Note: the PDK is modified. The flow below ran on IHP SG13G2 with a modified .lib file, in which the cells' delays, pin capacitances and power were randomly rescaled. The results are therefore not those of the original IHP SG13G2. The other PDK files (.lef, .gds, wire RC) are unchanged.

===== config.mk =====
export PLATFORM = ihp-sg13g2
export DESIGN_NAME = uart_rx_flat
export DESIGN_NICKNAME = d
export VERILOG_FILES = /design/src/rtl/uart_pkg.sv /design/src/rtl/uart_rx_if.sv /design/src/rtl/uart_rx_sync.sv /design/src/rtl/uart_rx.sv /design/src/flat_wrapper.sv
export SDC_FILE = /design/constraint.sdc
export NUM_CORES = 1
export LEC_CHECK = 0
export BUFFER_PORTS_ARGS = -buffer_cell sg13g2_buf_2
export CORE_ASPECT_RATIO = 1.25
export CORE_UTILIZATION = 35
export CTS_CLUSTER_SIZE = 7
export DETAILED_ROUTE_END_ITERATION = 16
export LIB_FILES = /design/modified/sg13g2_stdcell_typ_1p20V_25C.lib
export PLACE_DENSITY = 0.55
export SKIP_CTS_REPAIR_TIMING = 1
export SYNTH_ARGS = -nofsm -noshare
export SYNTH_HDL_FRONTEND = slang
export SYNTH_HIERARCHICAL = 1
export SYNTH_SLANG_ARGS = --single-unit

===== constraint.sdc =====
create_clock -name clk -period 2.75 [get_ports clk]
set_clock_uncertainty 0.2 [all_clocks]
set_input_delay 0.4125 -clock clk [delete_from_list [all_inputs] [get_ports clk]]
set_output_delay 0.4125 -clock clk [all_outputs]
set_load 0.02 [all_outputs]

===== src/rtl/uart_pkg.sv =====
// Shared UART definitions: one baud constant for both ends of the link and
// the receiver state encoding.
package uart_pkg;

  localparam int unsigned CLKS_PER_BIT_DEFAULT = 32'd1250;

  typedef enum logic [2:0] {
    ST_IDLE  = 3'd0,
    ST_START = 3'd1,
    ST_DATA  = 3'd2,
    ST_STOP  = 3'd3,
    ST_BREAK = 3'd4
  } rx_state_t;

endpackage


===== src/rtl/uart_rx_if.sv =====
// Receive-side UART bundle: serial line in, byte and strobes out.
// The master modport is the receiver itself; slave is the pin driver / consumer.
interface uart_rx_if;
  logic       i_rx_serial;
  logic [7:0] o_data;
  logic       o_valid;
  logic       o_frame_err;
  logic       o_busy;

  modport master (
    input  i_rx_serial,
    output o_data,
    output o_valid,
    output o_frame_err,
    output o_busy
  );

  modport slave (
    output i_rx_serial,
    input  o_data,
    input  o_valid,
    input  o_frame_err,
    input  o_busy
  );
endinterface


===== src/rtl/uart_rx_sync.sv =====
// Two-flop synchroniser for an asynchronous input pin, with a selectable
// reset value so an idle-high line does not look active out of reset.
module uart_rx_sync #(
  parameter logic RESET_VAL = 1'b1
) (
  input  logic clk,
  input  logic rst,
  input  logic d,
  output logic q
);

  logic meta;

  // Metastability filter: meta captures the raw pin, q is safe to use.
  always_ff @(posedge clk) begin
    if (rst) begin
      meta <= RESET_VAL;
      q    <= RESET_VAL;
    end else begin
      meta <= d;
      q    <= meta;
    end
  end

endmodule


===== src/rtl/uart_rx.sv =====
// 8N1 UART receiver: mid-bit start validation, centre sampling of 8 data bits
// LSB first, stop-bit check, and break suppression after a framing error.
module uart_rx
  import uart_pkg::*;
#(
  parameter int unsigned CLKS_PER_BIT = CLKS_PER_BIT_DEFAULT
) (
  input  logic     clk,
  input  logic     rst,
  uart_rx_if.master bus
);

  localparam int unsigned CW = $clog2(CLKS_PER_BIT);
  localparam logic [CW-1:0] HALF = CW'((CLKS_PER_BIT - 32'd1) / 32'd2);
  localparam logic [CW-1:0] LAST = CW'(CLKS_PER_BIT - 32'd1);

  rx_state_t     state;
  logic [CW-1:0] cnt;
  logic [2:0]    idx;
  logic [7:0]    shift;
  logic [7:0]    data_r;
  logic          valid_r;
  logic          err_r;
  logic          busy_r;
  logic          rx_s;

  uart_rx_sync #(.RESET_VAL(1'b1)) u_sync (
    .clk (clk),
    .rst (rst),
    .d   (bus.i_rx_serial),
    .q   (rx_s)
  );

  // Frame FSM; busy is tracked alongside each transition so it stays a flop.
  always_ff @(posedge clk) begin
    if (rst) begin
      state   <= ST_IDLE;
      cnt     <= '0;
      idx     <= 3'd0;
      shift   <= 8'h00;
      data_r  <= 8'h00;
      valid_r <= 1'b0;
      err_r   <= 1'b0;
      busy_r  <= 1'b0;
    end else begin
      valid_r <= 1'b0;
      err_r   <= 1'b0;
      case (state)
        ST_IDLE: begin
          cnt <= '0;
          if (!rx_s) begin
            state  <= ST_START;
            busy_r <= 1'b1;
          end
        end
        ST_START: begin
          if (cnt == HALF) begin
            cnt <= '0;
            idx <= 3'd0;
            if (!rx_s) begin
              state <= ST_DATA;
            end else begin
              // Start bit did not survive to mid-bit: treat as a glitch.
              state  <= ST_IDLE;
              busy_r <= 1'b0;
            end
          end else begin
            cnt <= cnt + CW'(1);
          end
        end
        ST_DATA: begin
          if (cnt == LAST) begin
            shift[idx] <= rx_s;
            cnt        <= '0;
            idx        <= idx + 3'd1;
            if (idx == 3'd7) begin
              state <= ST_STOP;
            end
          end else begin
            cnt <= cnt + CW'(1);
          end
        end
        ST_STOP: begin
          if (cnt == LAST) begin
            cnt <= '0;
            if (rx_s) begin
              data_r  <= shift;
              valid_r <= 1'b1;
              state   <= ST_IDLE;
              busy_r  <= 1'b0;
            end else begin
              err_r <= 1'b1;
              state <= ST_BREAK;
            end
          end else begin
            cnt <= cnt + CW'(1);
          end
        end
        ST_BREAK: begin
          // A held-low line must not be decoded as a stream of 0x00 frames.
          cnt <= '0;
          if (rx_s) begin
            state  <= ST_IDLE;
            busy_r <= 1'b0;
          end
        end
        default: begin
          state  <= ST_IDLE;
          cnt    <= '0;
          busy_r <= 1'b0;
        end
      endcase
    end
  end

  assign bus.o_data      = data_r;
  assign bus.o_valid     = valid_r;
  assign bus.o_frame_err = err_r;
  assign bus.o_busy      = busy_r;

endmodule


===== src/flat_wrapper.sv =====
// flat-port wrapper written by rule: the top's interface ports become plain ports
module uart_rx_flat import uart_pkg::*;
#(
  parameter int unsigned CLKS_PER_BIT = CLKS_PER_BIT_DEFAULT
)
  (clk, rst, bus_i_rx_serial, bus_o_data, bus_o_valid, bus_o_frame_err, bus_o_busy);
  uart_rx_if bus_i ();
  input  logic clk;
  input  logic rst;
  input wire logic [$bits(bus_i.i_rx_serial)-1:0] bus_i_rx_serial;
  output wire logic [$bits(bus_i.o_data)-1:0] bus_o_data;
  output wire logic [$bits(bus_i.o_valid)-1:0] bus_o_valid;
  output wire logic [$bits(bus_i.o_frame_err)-1:0] bus_o_frame_err;
  output wire logic [$bits(bus_i.o_busy)-1:0] bus_o_busy;
  assign bus_i.i_rx_serial = bus_i_rx_serial;
  assign bus_o_data = bus_i.o_data;
  assign bus_o_valid = bus_i.o_valid;
  assign bus_o_frame_err = bus_i.o_frame_err;
  assign bus_o_busy = bus_i.o_busy;
  uart_rx #(.CLKS_PER_BIT(CLKS_PER_BIT)) u_core (.clk(clk), .rst(rst), .bus(bus_i));
endmodule

===== ihp-sg13g2_excerpts/config.mk =====
# Some lines of ihp-sg13g2/config.mk
# The design's config.mk overrides what is set with ?=.
export DONT_USE_CELLS += \
sg13g2_lgcp_1 \
sg13g2_sighold \
sg13g2_slgcp_1 \
sg13g2_dfrbp_2
export MIN_ROUTING_LAYER    ?= Metal2
export MAX_ROUTING_LAYER    ?= Metal5

===== ihp-sg13g2_excerpts/tech.lef =====
# Some lines of ihp-sg13g2/lef/sg13g2_tech.lef
LAYER Metal1
  TYPE ROUTING ;
  DIRECTION HORIZONTAL ;
  PITCH 0.42 ;
  WIDTH 0.16 ;
END Metal1
LAYER Metal2
  TYPE ROUTING ;
  DIRECTION VERTICAL ;
  PITCH 0.48 ;
  WIDTH 0.20 ;
END Metal2
LAYER Metal3
  TYPE ROUTING ;
  DIRECTION HORIZONTAL ;
  PITCH 0.42 ;
  WIDTH 0.20 ;
END Metal3
LAYER Metal4
  TYPE ROUTING ;
  DIRECTION VERTICAL ;
  PITCH 0.48 ;
  WIDTH 0.20 ;
END Metal4
LAYER Metal5
  TYPE ROUTING ;
  DIRECTION HORIZONTAL ;
  PITCH 0.42 ;
  WIDTH 0.20 ;
END Metal5
# Some lines of ihp-sg13g2/lef/sg13g2_stdcell.lef
SITE CoreSite
  CLASS CORE ;
  SIZE 0.48 BY 3.78 ;
END CoreSite

===== ihp-sg13g2_excerpts/setRC.tcl =====
# Some lines of ihp-sg13g2/setRC.tcl
# Resistance in kohm and capacitance in pF, per um of wire. Final timing uses extracted values instead.
set_layer_rc -layer Metal2 -resistance 2.53519E-03 -capacitance 1.69121E-04
set_layer_rc -layer Metal3 -resistance 1.54329E-03 -capacitance 1.82832E-04
set_layer_rc -layer Metal4 -resistance 6.31424E-04 -capacitance 1.66454E-04
set_layer_rc -layer Metal5 -resistance 6.84051E-04 -capacitance 8.57431E-05
set_wire_rc -signal -resistance 2.07259E-03 -capacitance 1.73072E-04
set_wire_rc -clock -resistance 2.48603E-03 -capacitance 1.44812E-04

===== ihp-sg13g2_excerpts/modified/cells.lib =====
/* Modified .lib (not the original IHP SG13G2 values) */
/* Excerpt of the modified library that the flow read. Cells: for some kinds of gate, the type with
   the most total area after synthesis (run 1). It also covers part of the worst setup path after
   layout (run 1). Some of that path's arcs have their delay table, with only the index points near
   the path's slews and loads. Where several tables fit an arc's edges, the slowest sets its delay;
   tables that set no delay on this path are left out. The other tables are samples, cut to their
   first index points. Other cells, attributes and tables are omitted. */
/* /design/modified/sg13g2_stdcell_typ_1p20V_25C.lib (modified) */
library (sg13g2_stdcell_typ_1p20V_25C) {
  delay_model : table_lookup;
  capacitive_load_unit (1,pf);
  leakage_power_unit : "1pW";
  time_unit : "1ns";
  voltage_unit : "1V";
  input_threshold_pct_fall : 50;
  input_threshold_pct_rise : 50;
  nom_voltage : 1.2;
  output_threshold_pct_fall : 50;
  output_threshold_pct_rise : 50;
  slew_lower_threshold_pct_fall : 20;
  slew_lower_threshold_pct_rise : 20;
  slew_upper_threshold_pct_fall : 80;
  slew_upper_threshold_pct_rise : 80;
  power_lut_template (POWER_7x7ds1) {
    variable_1 : input_transition_time;
    variable_2 : total_output_net_capacitance;
  }
  lu_table_template (TIMING_DELAY_7x7ds1) {
    variable_1 : input_net_transition;
    variable_2 : total_output_net_capacitance;
  }
  power_lut_template (passive_POWER_7x1ds1) {
    variable_1 : input_transition_time;
  }
  cell (sg13g2_a21oi_1) {
    area : 9.072;
    cell_leakage_power : 78.9891;
    pin (Y) {
      direction : "output";
      function : "!((A1*A2)+B1)";
      max_capacitance : 0.3;
      timing () {
        related_pin : "A1";
        timing_sense : negative_unate;
        timing_type : combinational;
        cell_rise (TIMING_DELAY_7x7ds1) {
          index_1 ("0.0186, 0.0966");
          index_2 ("0.001, 0.0234, 0.039");
          values ( \
            "0.0572304, 0.218018, 0.327858", \
            "0.0886303, 0.257618, 0.367975" \
          );
        }
      }
      internal_power () {
        related_pin : "B1";
        rise_power (POWER_7x7ds1) {
          index_1 ("0.0186, 0.0966, 0.174");
          index_2 ("0.001, 0.0234");
          values ( \
            "0.00211659, 0.00253889", \
            "0.00206049, 0.00230401", \
            "0.00220583, 0.00223176" \
          );
        }
      }
    }
    pin (A1) {
      direction : "input";
      capacitance : 0.00418935;
    }
    pin (A2) {
      direction : "input";
      capacitance : 0.00423879;
    }
    pin (B1) {
      direction : "input";
      capacitance : 0.00400082;
    }
  }
  cell (sg13g2_and2_1) {
    area : 9.072;
    cell_leakage_power : 170.636;
    pin (X) {
      direction : "output";
      function : "(A*B)";
      max_capacitance : 0.3;
      timing () {
        related_pin : "B";
        timing_sense : positive_unate;
        timing_type : combinational;
        cell_rise (TIMING_DELAY_7x7ds1) {
          index_1 ("0.0186, 0.0966");
          index_2 ("0.001, 0.0234");
          values ( \
            "0.127556, 0.251473", \
            "0.183208, 0.308545" \
          );
        }
      }
    }
    pin (A) {
      direction : "input";
      capacitance : 0.00272054;
    }
    pin (B) {
      direction : "input";
      capacitance : 0.00271365;
    }
  }
  cell (sg13g2_buf_1) {
    area : 7.2576;
    pin (X) {
      direction : "output";
      function : "A";
      max_capacitance : 0.3;
      timing () {
        related_pin : "A";
        timing_sense : positive_unate;
        timing_type : combinational;
        cell_rise (TIMING_DELAY_7x7ds1) {
          index_1 ("0.0186, 0.0966, 0.174");
          index_2 ("0.001, 0.0234, 0.039");
          values ( \
            "0.0730603, 0.169513, 0.23357", \
            "0.121972, 0.219365, 0.283526", \
            "0.152568, 0.251045, 0.315084" \
          );
        }
      }
    }
    pin (A) {
      direction : "input";
      capacitance : 0.00269343;
    }
  }
  cell (sg13g2_buf_8) {
    area : 23.5872;
    cell_leakage_power : 568.006;
    pin (X) {
      direction : "output";
      function : "A";
      max_capacitance : 2.4;
    }
    pin (A) {
      direction : "input";
      capacitance : 0.0101933;
    }
  }
  cell (sg13g2_dfrbpq_1) {
    area : 48.9888;
    cell_leakage_power : 418.623;
    pin (Q) {
      direction : "output";
      function : "IQ";
      max_capacitance : 0.3;
      timing () {
        related_pin : "CLK";
        timing_sense : non_unate;
        timing_type : rising_edge;
        cell_fall (TIMING_DELAY_7x7ds1) {
          index_1 ("0.0186, 0.0966");
          index_2 ("0.001, 0.0234");
          values ( \
            "0.226799, 0.307403", \
            "0.282084, 0.362874" \
          );
        }
      }
    }
    pin (CLK) {
      direction : "input";
      capacitance : 0.00396064;
      internal_power () {
        rise_power (passive_POWER_7x1ds1) {
          index_1 ("0.0186, 0.0966");
          values ( \
            "0.013698, 0.013219" \
          );
        }
      }
    }
    pin (D) {
      direction : "input";
      capacitance : 0.00203006;
    }
    pin (RESET_B) {
      direction : "input";
      capacitance : 0.00727392;
    }
    ff (IQ,IQN) {
      clear : "RESET_B'";
      clocked_on : "CLK";
      next_state : "D";
    }
  }
  cell (sg13g2_inv_2) {
    area : 7.2576;
    cell_leakage_power : 133.513;
    pin (Y) {
      direction : "output";
      function : "!(A)";
      max_capacitance : 0.6;
      timing () {
        related_pin : "A";
        timing_sense : negative_unate;
        timing_type : combinational;
        cell_rise (TIMING_DELAY_7x7ds1) {
          index_1 ("0.0186, 0.0966, 0.174");
          index_2 ("0.001, 0.0468, 0.078");
          values ( \
            "0.0234252, 0.110436, 0.167089", \
            "0.0440992, 0.165998, 0.224923", \
            "0.0541377, 0.209738, 0.275734" \
          );
        }
      }
    }
    pin (A) {
      direction : "input";
      capacitance : 0.00595862;
    }
  }
  cell (sg13g2_mux2_1) {
    area : 18.144;
    cell_leakage_power : 199.535;
    pin (X) {
      direction : "output";
      function : "(!S*A0)+(S*A1)";
      max_capacitance : 0.3;
      timing () {
        related_pin : "S";
        timing_sense : negative_unate;
        timing_type : combinational;
        when : "(A0 * !A1)";
        cell_rise (TIMING_DELAY_7x7ds1) {
          index_1 ("0.174, 0.3294");
          index_2 ("0.001, 0.0234");
          values ( \
            "0.247577, 0.348784", \
            "0.290493, 0.391794" \
          );
        }
      }
      internal_power () {
        related_pin : "S";
        rise_power (POWER_7x7ds1) {
          index_1 ("0.0186, 0.0966");
          index_2 ("0.001, 0.0234, 0.039");
          values ( \
            "0.00971214, 0.0101194, 0.0101488", \
            "0.00961441, 0.010001, 0.0100635" \
          );
        }
      }
    }
    pin (A0) {
      direction : "input";
      capacitance : 0.00339227;
    }
    pin (A1) {
      direction : "input";
      capacitance : 0.00351922;
    }
    pin (S) {
      direction : "input";
      capacitance : 0.00616138;
    }
  }
  cell (sg13g2_nand2_1) {
    area : 7.2576;
    cell_leakage_power : 51.9972;
    pin (Y) {
      direction : "output";
      function : "!(A*B)";
      max_capacitance : 0.3;
    }
    pin (A) {
      direction : "input";
      capacitance : 0.00363627;
    }
    pin (B) {
      direction : "input";
      capacitance : 0.00375243;
    }
  }
  cell (sg13g2_nand3_1) {
    area : 9.072;
    pin (Y) {
      direction : "output";
      function : "!(A*B*C)";
      max_capacitance : 0.3;
      timing () {
        related_pin : "A";
        timing_sense : negative_unate;
        timing_type : combinational;
        cell_fall (TIMING_DELAY_7x7ds1) {
          index_1 ("0.174, 0.3294");
          index_2 ("0.001, 0.0234");
          values ( \
            "0.146433, 0.431483", \
            "0.18493, 0.532164" \
          );
        }
      }
    }
    pin (A) {
      direction : "input";
      capacitance : 0.00362851;
    }
    pin (B) {
      direction : "input";
      capacitance : 0.00379196;
    }
    pin (C) {
      direction : "input";
      capacitance : 0.00375375;
    }
  }
  cell (sg13g2_nor2_1) {
    area : 7.2576;
    cell_leakage_power : 75.4604;
    pin (Y) {
      direction : "output";
      function : "!(A+B)";
      max_capacitance : 0.3;
    }
    pin (A) {
      direction : "input";
      capacitance : 0.00419614;
    }
    pin (B) {
      direction : "input";
      capacitance : 0.0040283;
    }
  }
  cell (sg13g2_nor4_2) {
    area : 21.7728;
    pin (Y) {
      direction : "output";
      function : "!(A+B+C+D)";
      max_capacitance : 0.6;
      timing () {
        related_pin : "B";
        timing_sense : negative_unate;
        timing_type : combinational;
        cell_rise (TIMING_DELAY_7x7ds1) {
          index_1 ("0.0186, 0.0966, 0.174, 0.3294");
          index_2 ("0.001, 0.0468, 0.078");
          values ( \
            "0.185139, 0.663304, 0.984358", \
            "0.229283, 0.70976, 1.03146", \
            "0.258014, 0.746707, 1.06908", \
            "0.297601, 0.816768, 1.14088" \
          );
        }
      }
    }
    pin (A) {
      direction : "input";
      capacitance : 0.00794725;
    }
    pin (B) {
      direction : "input";
      capacitance : 0.00788968;
    }
    pin (C) {
      direction : "input";
      capacitance : 0.00782744;
    }
    pin (D) {
      direction : "input";
      capacitance : 0.00763688;
    }
  }
  cell (sg13g2_o21ai_1) {
    area : 9.072;
    cell_leakage_power : 135.505;
    pin (Y) {
      direction : "output";
      function : "!((A1+A2)*B1)";
      max_capacitance : 0.3;
      timing () {
        related_pin : "A1";
        timing_sense : negative_unate;
        timing_type : combinational;
        cell_rise (TIMING_DELAY_7x7ds1) {
          index_1 ("0.0186, 0.0966");
          index_2 ("0.001, 0.0234, 0.039");
          values ( \
            "0.107615, 0.360039, 0.532884", \
            "0.153511, 0.412212, 0.585512" \
          );
        }
      }
    }
    pin (A1) {
      direction : "input";
      capacitance : 0.0047876;
    }
    pin (A2) {
      direction : "input";
      capacitance : 0.00474365;
    }
    pin (B1) {
      direction : "input";
      capacitance : 0.00455767;
    }
  }
  cell (sg13g2_or2_1) {
    area : 9.072;
    cell_leakage_power : 79.2775;
    pin (X) {
      direction : "output";
      function : "(A+B)";
      max_capacitance : 0.3;
    }
    pin (A) {
      direction : "input";
      capacitance : 0.00288844;
    }
    pin (B) {
      direction : "input";
      capacitance : 0.00268763;
    }
  }
  cell (sg13g2_or4_1) {
    area : 14.5152;
    pin (X) {
      direction : "output";
      function : "(A+B+C+D)";
      max_capacitance : 0.3;
      timing () {
        related_pin : "C";
        timing_sense : positive_unate;
        timing_type : combinational;
        cell_fall (TIMING_DELAY_7x7ds1) {
          index_1 ("0.0186, 0.0966");
          index_2 ("0.001, 0.0234");
          values ( \
            "0.242707, 0.3692", \
            "0.280123, 0.407549" \
          );
        }
      }
    }
    pin (A) {
      direction : "input";
      capacitance : 0.00302778;
    }
    pin (B) {
      direction : "input";
      capacitance : 0.00292167;
    }
    pin (C) {
      direction : "input";
      capacitance : 0.00288334;
    }
    pin (D) {
      direction : "input";
      capacitance : 0.00278728;
    }
  }
  cell (sg13g2_tiehi) {
    area : 7.2576;
    cell_leakage_power : 40.0656;
    pin (L_HI) {
      direction : "output";
      function : "1";
    }
  }
  cell (sg13g2_xnor2_1) {
    area : 14.5152;
    cell_leakage_power : 122.703;
    pin (Y) {
      direction : "output";
      function : "!(A^B)";
      max_capacitance : 0.3;
      timing () {
        related_pin : "A";
        timing_sense : non_unate;
        timing_type : combinational;
        cell_rise (TIMING_DELAY_7x7ds1) {
          index_1 ("0.0186, 0.0966, 0.174");
          index_2 ("0.001, 0.0234");
          values ( \
            "0.0582038, 0.199464", \
            "0.0876734, 0.233884", \
            "0.105981, 0.263613" \
          );
        }
      }
    }
    pin (A) {
      direction : "input";
      capacitance : 0.00685858;
    }
    pin (B) {
      direction : "input";
      capacitance : 0.00620774;
    }
  }
}

# results with the modified .lib
# The excerpt's cells in the synthesized netlist (run 1)
# lib_cell n total_area_um2
set synth_cell_usage {}
lappend synth_cell_usage {dfrbpq_1 38 1861.6}
lappend synth_cell_usage {mux2_1 8 145.2}
lappend synth_cell_usage {a21oi_1 15 136.1}
lappend synth_cell_usage {nand2_1 18 130.6}
lappend synth_cell_usage {nor2_1 18 130.6}
lappend synth_cell_usage {and2_1 14 127.0}
lappend synth_cell_usage {nand3_1 10 90.7}
lappend synth_cell_usage {xnor2_1 6 87.1}
lappend synth_cell_usage {buf_8 3 70.8}
lappend synth_cell_usage {o21ai_1 7 63.5}
lappend synth_cell_usage {or2_1 5 45.4}
lappend synth_cell_usage {buf_1 6 43.5}
lappend synth_cell_usage {or4_1 2 29.0}
lappend synth_cell_usage {nor4_2 1 21.8}
lappend synth_cell_usage {tiehi 2 14.5}
lappend synth_cell_usage {inv_2 1 7.3}
lappend synth_cell_usage {{other types (14)} 51 544.2}
lappend synth_cell_usage {{all cells} 205 3548.9}

# Worst setup path after layout (run 1), arc by arc
# Loads are pin plus wire capacitance. Wire resistance can move a delay away from a plain table lookup.
dict set report layout_launch {
  kind {reg-to-reg}
  launch_clock_arrival_ns 0.3783
}
# lib_cell pins edges wire_delay_in_ns input_slew_ns fanout load_cap_pF cell_delay_ns t_out_ns
set layout_path_arcs {}
lappend layout_path_arcs {dfrbpq_1 CLK->Q rise->fall 0.0000 0.0676 3 0.0166 0.3178 0.6961}
lappend layout_path_arcs {or4_1 C->X fall->fall 0.0001 0.0868 3 0.0201 0.3836 1.0798}
lappend layout_path_arcs {nor4_2 B->Y fall->rise 0.0002 0.1463 2 0.0082 0.3245 1.4045}
lappend layout_path_arcs {buf_2 A->X rise->rise 0.0001 0.2736 4 0.0194 0.2504 1.6550}
lappend layout_path_arcs {buf_1 A->X rise->rise 0.0003 0.0842 6 0.0278 0.2294 1.8847}
lappend layout_path_arcs {nand3_1 A->Y rise->fall 0.0002 0.1755 1 0.0093 0.2529 2.1378}
lappend layout_path_arcs {mux2_1 S->X fall->rise 0.0001 0.2141 1 0.0032 0.2684 2.4064}
lappend layout_path_arcs {and2_1 B->X rise->rise 0.0000 0.0502 1 0.0028 0.1603 2.5667}
dict set report layout_capture {
  arrival_ns 2.5667
  required_time_ns 2.7594
  slack_ns 0.1927
}

# results with the modified .lib
==> flow_metrics.py, run 1 <==
metrics = {
    "sta": {
        "worstMarginPinSlew_ns": 0.388,
        "fin_crit_ns": 2.56,
        "hold_violations": 0,
        "rsz0062_at_grt": "no",
        "period_share": 0.930,
        "drv_slew": 0,
        "drv_fanout": 0,
        "holdWs_ns": 0.0829,
        "fmax_mhz": 391,
        "relSlewSlack": 0.845,
        "fin_setup_tns_ns": 0,
        "setup_viol": 0,
    },
    "synthesis": {
        "ys_ff_latch": 38,
        "synth_area_leaders": "dfrbpq_1, mux2_1, a21oi_1",
        "yosysMostFrequentCell": "dfrbpq_1",
        "avgSynthCellArea_sq_um": 17.3,
        "yosys_warnings": 5,
        "seq_area_frac_synth": 0.525,
        "synthMuxAreaShare": 0.0409,
        "synthXorXnorAreaFrac": 0.0409,
        "synth-simple-area-share": 0.277,
        "synth_cells": 205,
        "synth_comb_area_leader": "simple AND/OR/NAND/NOR gates",
        "synth_top_area_frac": 0.525,
        "synthTopCellsByCount": "dfrbpq_1, nand2_1, nor2_1",
        "netlist_area_sq_um": 3550,
        "ys.flop_type": "dfrbpq_1",
        "synth.distinct_cells": 30,
        "yosys.area.top_type": "dfrbpq_1",
        "synth_compound_area_frac": 0.0695,
    },
    "power": {
        "leakage_nw": 260,
        "fin_total_pwr_w": 0.00126,
        "peakVddDrop_mv": 2.43,
        "power_density_nw_per_um2": 305,
    },
    "grt": {
        "grt_antenna_before_repair": 0,
        "grt_usage": 0.0444,
        "grt_pass1_wl_microns": 8810,
        "grt_max_degree": 9,
        "grt-ovfl-total": 0,
        "grt_pass1_vias": 1458,
    },
    "detailed_routing": {
        "drtAntennaViolNets": 0,
        "post_drt_wl_per_cell_microns": 19.6,
        "routed_wl_microns": 5420,
        "dr_total_vias": 1482,
        "drt_pre_antenna_iters": 4,
        "routed.top_layer": "Metal5",
        "viasPerCell": 5.35,
        "drc_errors": 0,
        "wl_metal4_microns": 107,
        "drt_iter0_markers": 126,
        "wl_metal3_microns": 2200,
        "wl_metal2_microns": 3120,
    },
    "cells_and_area": {
        "fin_nets": 280,
        "syn_to_final_growth_pct": 16.2,
        "stdcell_count": 277,
        "n_fill_cell": 629,
        "stdcell_area_sq_um": 4120,
        "antenna_cells": 0,
        "drive_above_1_share": 0.101,
    },
    "place": {
        "placed_area_sq_um": 3930,
        "gp_congestion": 0.464,
        "io_buffer_count": 13,
        "hpwlAfterDp_microns": 3990,
        "dp.cells": 262,
    },
    "setup_path": {
        "worstSetupEndpointType": "flip-flop",
        "start_kind": "flip-flop",
        "critPathMaxFanout": 6,
        "crit_path_start": "u_core/cnt[3]$_SDFF_PP0_",
        "critPathRequiredTime_ns": 2.76,
        "crit_arrival_ns": 2.57,
        "critical_path_class": "reg -> reg",
        "r2r_start": "u_core/cnt[3]$_SDFF_PP0_",
    },
    "floorplan": {
        "initial_core_util": 0.361,
        "coreArea_sq_um": 9840,
        "taps": 0,
        "ios": 14,
        "dieArea_sq_um": 18500,
        "die_x_microns": 125,
        "rows": 29,
        "die_h_microns": 148,
    },
    "clocking": {
        "cts.sinks": 38,
        "cts_buffers": 9,
        "ctsHtreeMaxLevel": 3,
        "clkTransAtPathRegs_ns": 0.07,
        "clock_path_buffers": 2,
        "clock-root-buffer": "buf_4",
        "tritoncts": "done",
        "clock_latency_ns": 0.38,
    },
    "outcome": {
        "outcome": "finished, final reports clean",
    },
    "worst_hold_path": {
        "worstHoldStart": "bus_i_rx_serial",
        "hp-class": "in -> reg",
    },
    "job": {
        "drv_cap": 0,
    },
}
cells by family (layout without fill, tap and decap cells):
| group | Yosys count | after routing |
|---|---|---|
| xor+xnor | 10 | 10 |
| compound gates | 26 | 26 |
| other cells | 2 | 38 |
| buf+inv | 14 | 50 |
| mux | 8 | 8 |
| flops | 38 | 38 |
| simple gates | 107 | 107 |
registers in the layout, summed over array words and instances, names as in the netlist:
register                count
u_core/u_sync/meta          1
u_core/bus.o_busy           1
u_core/state                3
u_core/bus.o_valid          1
u_core/idx                  3
u_core/shift                8
u_core/bus.o_data           8
u_core/u_sync/q             1
u_core/cnt                 11
u_core/bus.o_frame_err      1
metal layers:
layer	GRT usage	up-vias
Metal1	-	832
Metal2	0.122	626
Metal3	0.0630	22
Metal4	0	2
Metal5	0	-
area by class of cell:
| class | instances | area, sq um | share of cell area |
|---|---|---|---|
| Sequential cell | 38 | 1860 | 0.451 |
| Multi-Input combinational cell | 151 | 1520 | 0.369 |
| Timing Repair Buffer | 37 | 294 | 0.0713 |
| Tie cell | 38 | 276 | 0.0669 |
| Clock buffer | 11 | 160 | 0.0387 |
| Inverter | 2 | 12.7 | 0.00308 |
through the flow:
step | setup slack, ns | utilization
global route | 0.000464 | 0.419
finish | 0.193 | 0.419
detailed placement | 0.145 | 0.400
CTS | 0.0910 | 0.416
global placement | 0.207 | 0.400
floorplan | 0.311 | -
critical path: stages, from the launching register on:
cell and delay, ns:
dfrbpq_1 0.32, or4_1 0.38, nor4_2 0.32, buf_2 0.25, buf_1 0.23, nand3_1 0.25, mux2_1 0.27, and2_1 0.16
power by group:
| group | internal [W] | switching, W |
|---|---|---|
| combinational | 0.00000647 | 0.0000203 |
| clock | 0.000154 | 0.000155 |
| sequential | 0.000919 | 0.00000303 |
| total | 0.00108 | 0.000178 |
placed cells by master, fill, tap and decap left out, types with 8 or more instances in the layout:
master,synthesis,layout
nor2_1,18,18
and2_1,14,14
a21oi_1,15,15
mux2_1,8,8
dfrbpq_1,38,38
buf_1,6,23
nand3_1,10,10
buf_4,0,11
nand2_1,18,18
buf_2,3,14
nand2b_1,13,13
tiehi,2,38
path summary, 6_finish.rpt:
kind                                        end  slack [ns]  depth (start not counted)
hold reg to reg      u_core/u_sync/q$_SDFF_PP1_        0.26                          1
setup / recovery   u_core/shift[5]$_SDFFE_PP0P_        0.19                          7
hold / removal    u_core/u_sync/meta$_SDFF_PP1_        0.08                          2
setup reg to reg   u_core/shift[5]$_SDFFE_PP0P_        0.19                          7
Power figures use the tool's default switching activity.
==> run 2, diff against run 1 <==
==> constraint.sdc (replaced) <==
create_clock -name clk -period 3.27 [get_ports clk]
set_clock_uncertainty 0.2 [all_clocks]
set_input_delay 0.4905 -clock clk [delete_from_list [all_inputs] [get_ports clk]]
set_output_delay 0.4905 -clock clk [all_outputs]
set_load 0.02 [all_outputs]
# results with the modified .lib
==> flow_metrics.py, run 2 (synthesis results as in run 1) <==
metrics = {
    "outcome": {
        "outcome": "finished, final reports clean",
    },
    "detailed_routing": {
        "viasPerCell": 5.38,
        "dr_total_vias": 1441,
        "drtAntennaViolNets": 0,
        "routed_wl_microns": 5100,
        "drt_pre_antenna_iters": 4,
        "drc_errors": 0,
        "drt_iter0_markers": 57,
        "post_drt_wl_per_cell_microns": 19.0,
    },
    "grt": {
        "grt_most_used_layer": "Metal2",
        "grt_pass1_vias": 1462,
        "grt_antenna_before_repair": 0,
        "metal3_usage": 0.0595,
        "grt-ovfl-total": 0,
        "metal4_usage": 0,
        "grt_usage": 0.0430,
        "grt_pass1_wl_microns": 8560,
        "use_metal2": 0.121,
        "grt_max_degree": 9,
    },
    "worst_hold_path": {
        "hp-class": "in -> reg",
        "worstHoldStart": "bus_i_rx_serial",
        "hold_depth": 2,
        "hold-path-endpoint": "u_core/u_sync/meta$_SDFF_PP1_",
    },
    "setup_path": {
        "reg2reg_depth": 7,
        "critPathRequiredTime_ns": 3.28,
        "critical_path_class": "reg -> reg",
        "worst-r2r-setup-slack_ns": 0.54,
        "reg2reg_to": "u_core/shift[6]$_SDFFE_PP0P_",
        "start_kind": "flip-flop",
        "worstSetupEndpointType": "flip-flop",
        "crit_arrival_ns": 2.73,
        "critPathMaxFanout": 8,
        "r2r_start": "u_core/cnt[0]$_SDFF_PP0_",
    },
    "job": {
        "drv_cap": 0,
    },
    "floorplan": {
        "taps": 0,
        "ios": 14,
        "dieArea_sq_um": 18500,
        "die_x_microns": 125,
        "die_h_microns": 148,
        "coreArea_sq_um": 9840,
        "rows": 29,
        "initial_core_util": 0.361,
    },
    "sta": {
        "fmax_mhz": 367,
        "relSlewSlack": 0.660,
        "hold_violations": 0,
        "worstMarginPinSlew_ns": 0.853,
        "rsz0062_at_grt": "no",
        "fin_crit_ns": 2.73,
        "period_share": 0.834,
        "fin_setup_tns_ns": 0,
        "drv_slew": 0,
        "setup_viol": 0,
        "drv_fanout": 0,
    },
    "place": {
        "hpwlAfterDp_microns": 3780,
        "io_buffer_count": 13,
        "gp_congestion": 0.452,
        "dp.cells": 257,
    },
    "clocking": {
        "clock_latency_ns": 0.39,
        "tritoncts": "done",
        "clock-root-buffer": "buf_4",
        "clock_path_buffers": 2,
        "ctsHtreeMaxLevel": 3,
        "cts.sinks": 38,
        "clkTransAtPathRegs_ns": 0.07,
        "cts_buffers": 9,
    },
    "power": {
        "leakage_nw": 261,
        "peakVddDrop_mv": 1.06,
        "power_density_nw_per_um2": 261,
        "fin_total_pwr_w": 0.00106,
    },
    "cells_and_area": {
        "stdcell_count": 268,
        "fin_nets": 271,
        "drive_above_1_share": 0.104,
        "fin_util": 0.413,
        "antenna_cells": 0,
        "largest_register_ffs": 11,
        "syn_to_final_growth_pct": 14.4,
        "layout_common_cells": "dfrbpq_1, tiehi, nand2_1, nor2_1",
        "regMostFlops": "u_core/cnt",
        "n_fill_cell": 624,
    },
}
==> run 2: cell count changes in the layout (fill, tap and decap cells not counted) <==
cell    delta
buf_2      +1
and4_1     +1
and4_2     -1
buf_1     -10
==> run 2: cell type report <==
class,count,area [sq um],area share
repair buffers,28,230,0.0568
inverters,2,12.7,0.00313
tie cells,38,276,0.0679
clock buffers,11,160,0.0393
flip-flops and latches,38,1860,0.459
multi-input cells,151,1520,0.374
==> run 2: worst max path at each step <==
stage                                         from                           endpoint  slack [ns]  depth (start not counted)
after global routing      u_core/cnt[0]$_SDFF_PP0_       u_core/shift[7]$_SDFFE_PP0P_        0.29                          7
final                     u_core/cnt[0]$_SDFF_PP0_       u_core/shift[6]$_SDFFE_PP0P_        0.54                          7
after floorplan           u_core/cnt[1]$_SDFF_PP0_  u_core/bus.o_data[7]$_SDFFE_PP0P_        0.83                          7
after global placement    u_core/cnt[0]$_SDFF_PP0_       u_core/shift[6]$_SDFFE_PP0P_        0.61                          7
after CTS                 u_core/cnt[0]$_SDFF_PP0_       u_core/shift[6]$_SDFFE_PP0P_        0.55                          7
after detailed placement  u_core/cnt[0]$_SDFF_PP0_       u_core/shift[7]$_SDFFE_PP0P_        0.60                          7
==> run 2: layer usage <==
| metal | vias up | part of all wire | routed length [microns] |
|---|---|---|---|
| Metal5 | - | 0 | 0 |
| Metal4 | 0 | 0.025 | 129 |
| Metal3 | 24 | 0.39 | 1980 |
| Metal2 | 604 | 0.59 | 2990 |
| Metal1 | 813 | - | - |
==> run 2: critical path, cell delays in order (launching register included) <==
cell	delay (ns)
dfrbpq_1	0.43
nand3b_1	0.39
nor4_2	0.30
buf_2	0.30
buf_2	0.21
nand4_1	0.26
mux2_1	0.29
and2_1	0.16
==> run 2: through the flow <==
stage	hold WS [ns]	setup slack, ns	cell area, sq um
after global routing	0.124	0.292	4060
after CTS	0.143	0.548	4060
final	0.163	0.544	4060
after detailed placement	0.227	0.595	3900
after global placement	0.225	0.614	3900
after floorplan	0.216	0.831	3810
==> run 2: power breakdown <==
group	switching [W]	total (W)	internal, W
Clock	0.000133	0.000263	0.000130
Sequential	0.00000310	0.000776	0.000773
Combinational	0.0000164	0.0000217	0.00000530
==> run 3, diff against run 2 <==
==> constraint.sdc (replaced) <==
create_clock -name clk -period 2.6 [get_ports clk]
set_clock_uncertainty 0.2 [all_clocks]
set_input_delay 0.39 -clock clk [delete_from_list [all_inputs] [get_ports clk]]
set_output_delay 0.39 -clock clk [all_outputs]
set_load 0.02 [all_outputs]
# results with the modified .lib
==> flow_metrics.py, run 3 (synthesis results as in run 1) <==
metrics = {
    "cells_and_area": {
        "layout_common_cells": "dfrbpq_1, tiehi, buf_1, nand2_1, nor2_1",
        "regMostFlops": "u_core/cnt",
        "antenna_cells": 0,
        "syn_to_final_growth_pct": 17.4,
        "largest_register_ffs": 11,
        "fin_nets": 283,
        "multi_input_area_sq_um": 1520,
        "drive_above_1_share": 0.111,
        "n_fill_cell": 617,
        "seq_area_sq_um": 1860,
        "stdcell_count": 280,
    },
    "sta": {
        "period_share": 0.942,
        "fin_crit_ns": 2.45,
        "drv_fanout": 0,
        "setup_viol": 0,
        "drv_slew": 0,
        "hold_violations": 0,
        "fmax_mhz": 408,
        "rsz0062_at_grt": "no",
        "fin_setup_tns_ns": 0,
        "worstMarginPinSlew_ns": 0.390,
        "relSlewSlack": 0.845,
    },
    "floorplan": {
        "initial_core_util": 0.361,
        "coreArea_sq_um": 9840,
        "dieArea_sq_um": 18500,
        "rows": 29,
        "ios": 14,
        "die_h_microns": 148,
        "taps": 0,
        "die_x_microns": 125,
    },
    "detailed_routing": {
        "drtAntennaViolNets": 0,
        "drt_pre_antenna_iters": 4,
        "post_drt_wl_per_cell_microns": 18.6,
        "dr_total_vias": 1454,
        "drc_errors": 0,
        "viasPerCell": 5.19,
        "routed_wl_microns": 5200,
        "drt_iter0_markers": 87,
    },
    "grt": {
        "grt_pass1_wl_microns": 8520,
        "grt_pass1_vias": 1459,
        "grt_usage": 0.0424,
        "grt_antenna_before_repair": 0,
        "grt_most_used_layer": "Metal2",
        "grt_max_degree": 9,
        "metal3_usage": 0.0640,
        "grt-ovfl-total": 0,
        "use_metal2": 0.112,
        "metal4_usage": 0,
    },
    "setup_path": {
        "critPathRequiredTime_ns": 2.59,
        "critPathMaxFanout": 7,
        "path_delay_family": "simple AND/OR/NAND/NOR gates",
        "start_kind": "flip-flop",
        "crit_path_top_delay_cell": "or4_1",
        "critical_path_class": "reg -> reg",
        "crit_arrival_ns": 2.44,
        "critPathMaxStageDelay_ns": 0.39,
        "worstSetupEndpointType": "flip-flop",
        "crit_buf_inv": 2,
        "cp_cell_sequence": "or4_1, nor4_2, buf_2, buf_8, nand3_1, mux2_1, and2_1",
    },
    "power": {
        "leakage_nw": 259,
        "p_switching_w": 0.000187,
        "seq_power_share": 0.734,
        "comb_power_share": 0.021,
        "power_density_nw_per_um2": 319,
        "clockPowerShare": 0.245,
        "peakVddDrop_mv": 1.68,
        "p_int_w": 0.00114,
        "switching_share": 0.140,
    },
    "clocking": {
        "cts.sinks": 38,
        "tritoncts": "done",
        "clkTransAtPathRegs_ns": 0.07,
        "clock_latency_ns": 0.38,
        "cts_buffers": 9,
        "clock-root-buffer": "buf_4",
        "ctsHtreeMaxLevel": 3,
        "clock_path_buffers": 2,
    },
    "worst_hold_path": {
        "hp-class": "in -> reg",
    },
    "job": {
        "drv_cap": 0,
    },
    "place": {
        "io_buffer_count": 13,
        "gp_congestion": 0.466,
        "dp.cells": 268,
        "hpwlAfterDp_microns": 3930,
    },
    "outcome": {
        "outcome": "finished, final reports clean",
    },
}
run 3: changes by cell type in the layout (fill, tap and decap cells not counted), sizes merged:
cell,change
buf,+12
run 3: routing by layer:
| layer | wire, microns | part of all wire |
|---|---|---|
| Metal4 | 192 | 0.037 |
| Metal2 | 2780 | 0.53 |
| Metal3 | 2230 | 0.43 |
| Metal5 | 0 | 0 |
run 3: layout make-up:
type	instances	area share
inverter	2	0.00305
timing repair buffer	40	0.0806
sequential	38	0.447
clock buffer	11	0.0383
multi-input combinational	151	0.365
tie	38	0.0662
run 3: worst paths after layout:
kind,startpoint,end,slack [ns],cells past startpoint
worst max register to register,u_core/cnt[1]$_SDFF_PP0_,u_core/shift[5]$_SDFFE_PP0P_,0.15,7
worst max-delay path,u_core/cnt[1]$_SDFF_PP0_,u_core/shift[5]$_SDFFE_PP0P_,0.15,7
worst min-delay path,bus_i_rx_serial,u_core/u_sync/meta$_SDFF_PP1_,0.07,2
worst min register to register,u_core/u_sync/meta$_SDFF_PP1_,u_core/u_sync/q$_SDFF_PP1_,0.26,1
run 3: power groups by stage:
stage | registers (W) | logic (W) | clock network (W)
after CTS | 0.000975 | 0.0000281 | 0.000339
after detailed placement | 0.000996 | 0.0000280 | 0
after global routing | 0.000973 | 0.0000326 | 0.000365
after floorplan | 0.000995 | 0.0000220 | 0
final | 0.000976 | 0.0000282 | 0.000325
after global placement | 0.000996 | 0.0000279 | 0
run 3: through the flow:
step	setup WS (ns)	instance area (sq um)	hold slack, ns	power (W)	util
5_1_grt	0.0122	4170	0.0362	0.00137	0.423
3_3_place_gp	0.222	4000	0.222	0.00102	0.406
6_report	0.151	4170	0.0661	0.00133	0.423
4_1_cts	0.105	4150	0.0430	0.00134	0.422
3_5_place_dp	0.144	4000	0.225	0.00102	0.406
2_1_floorplan	0.161	3810	0.216	0.00102	-
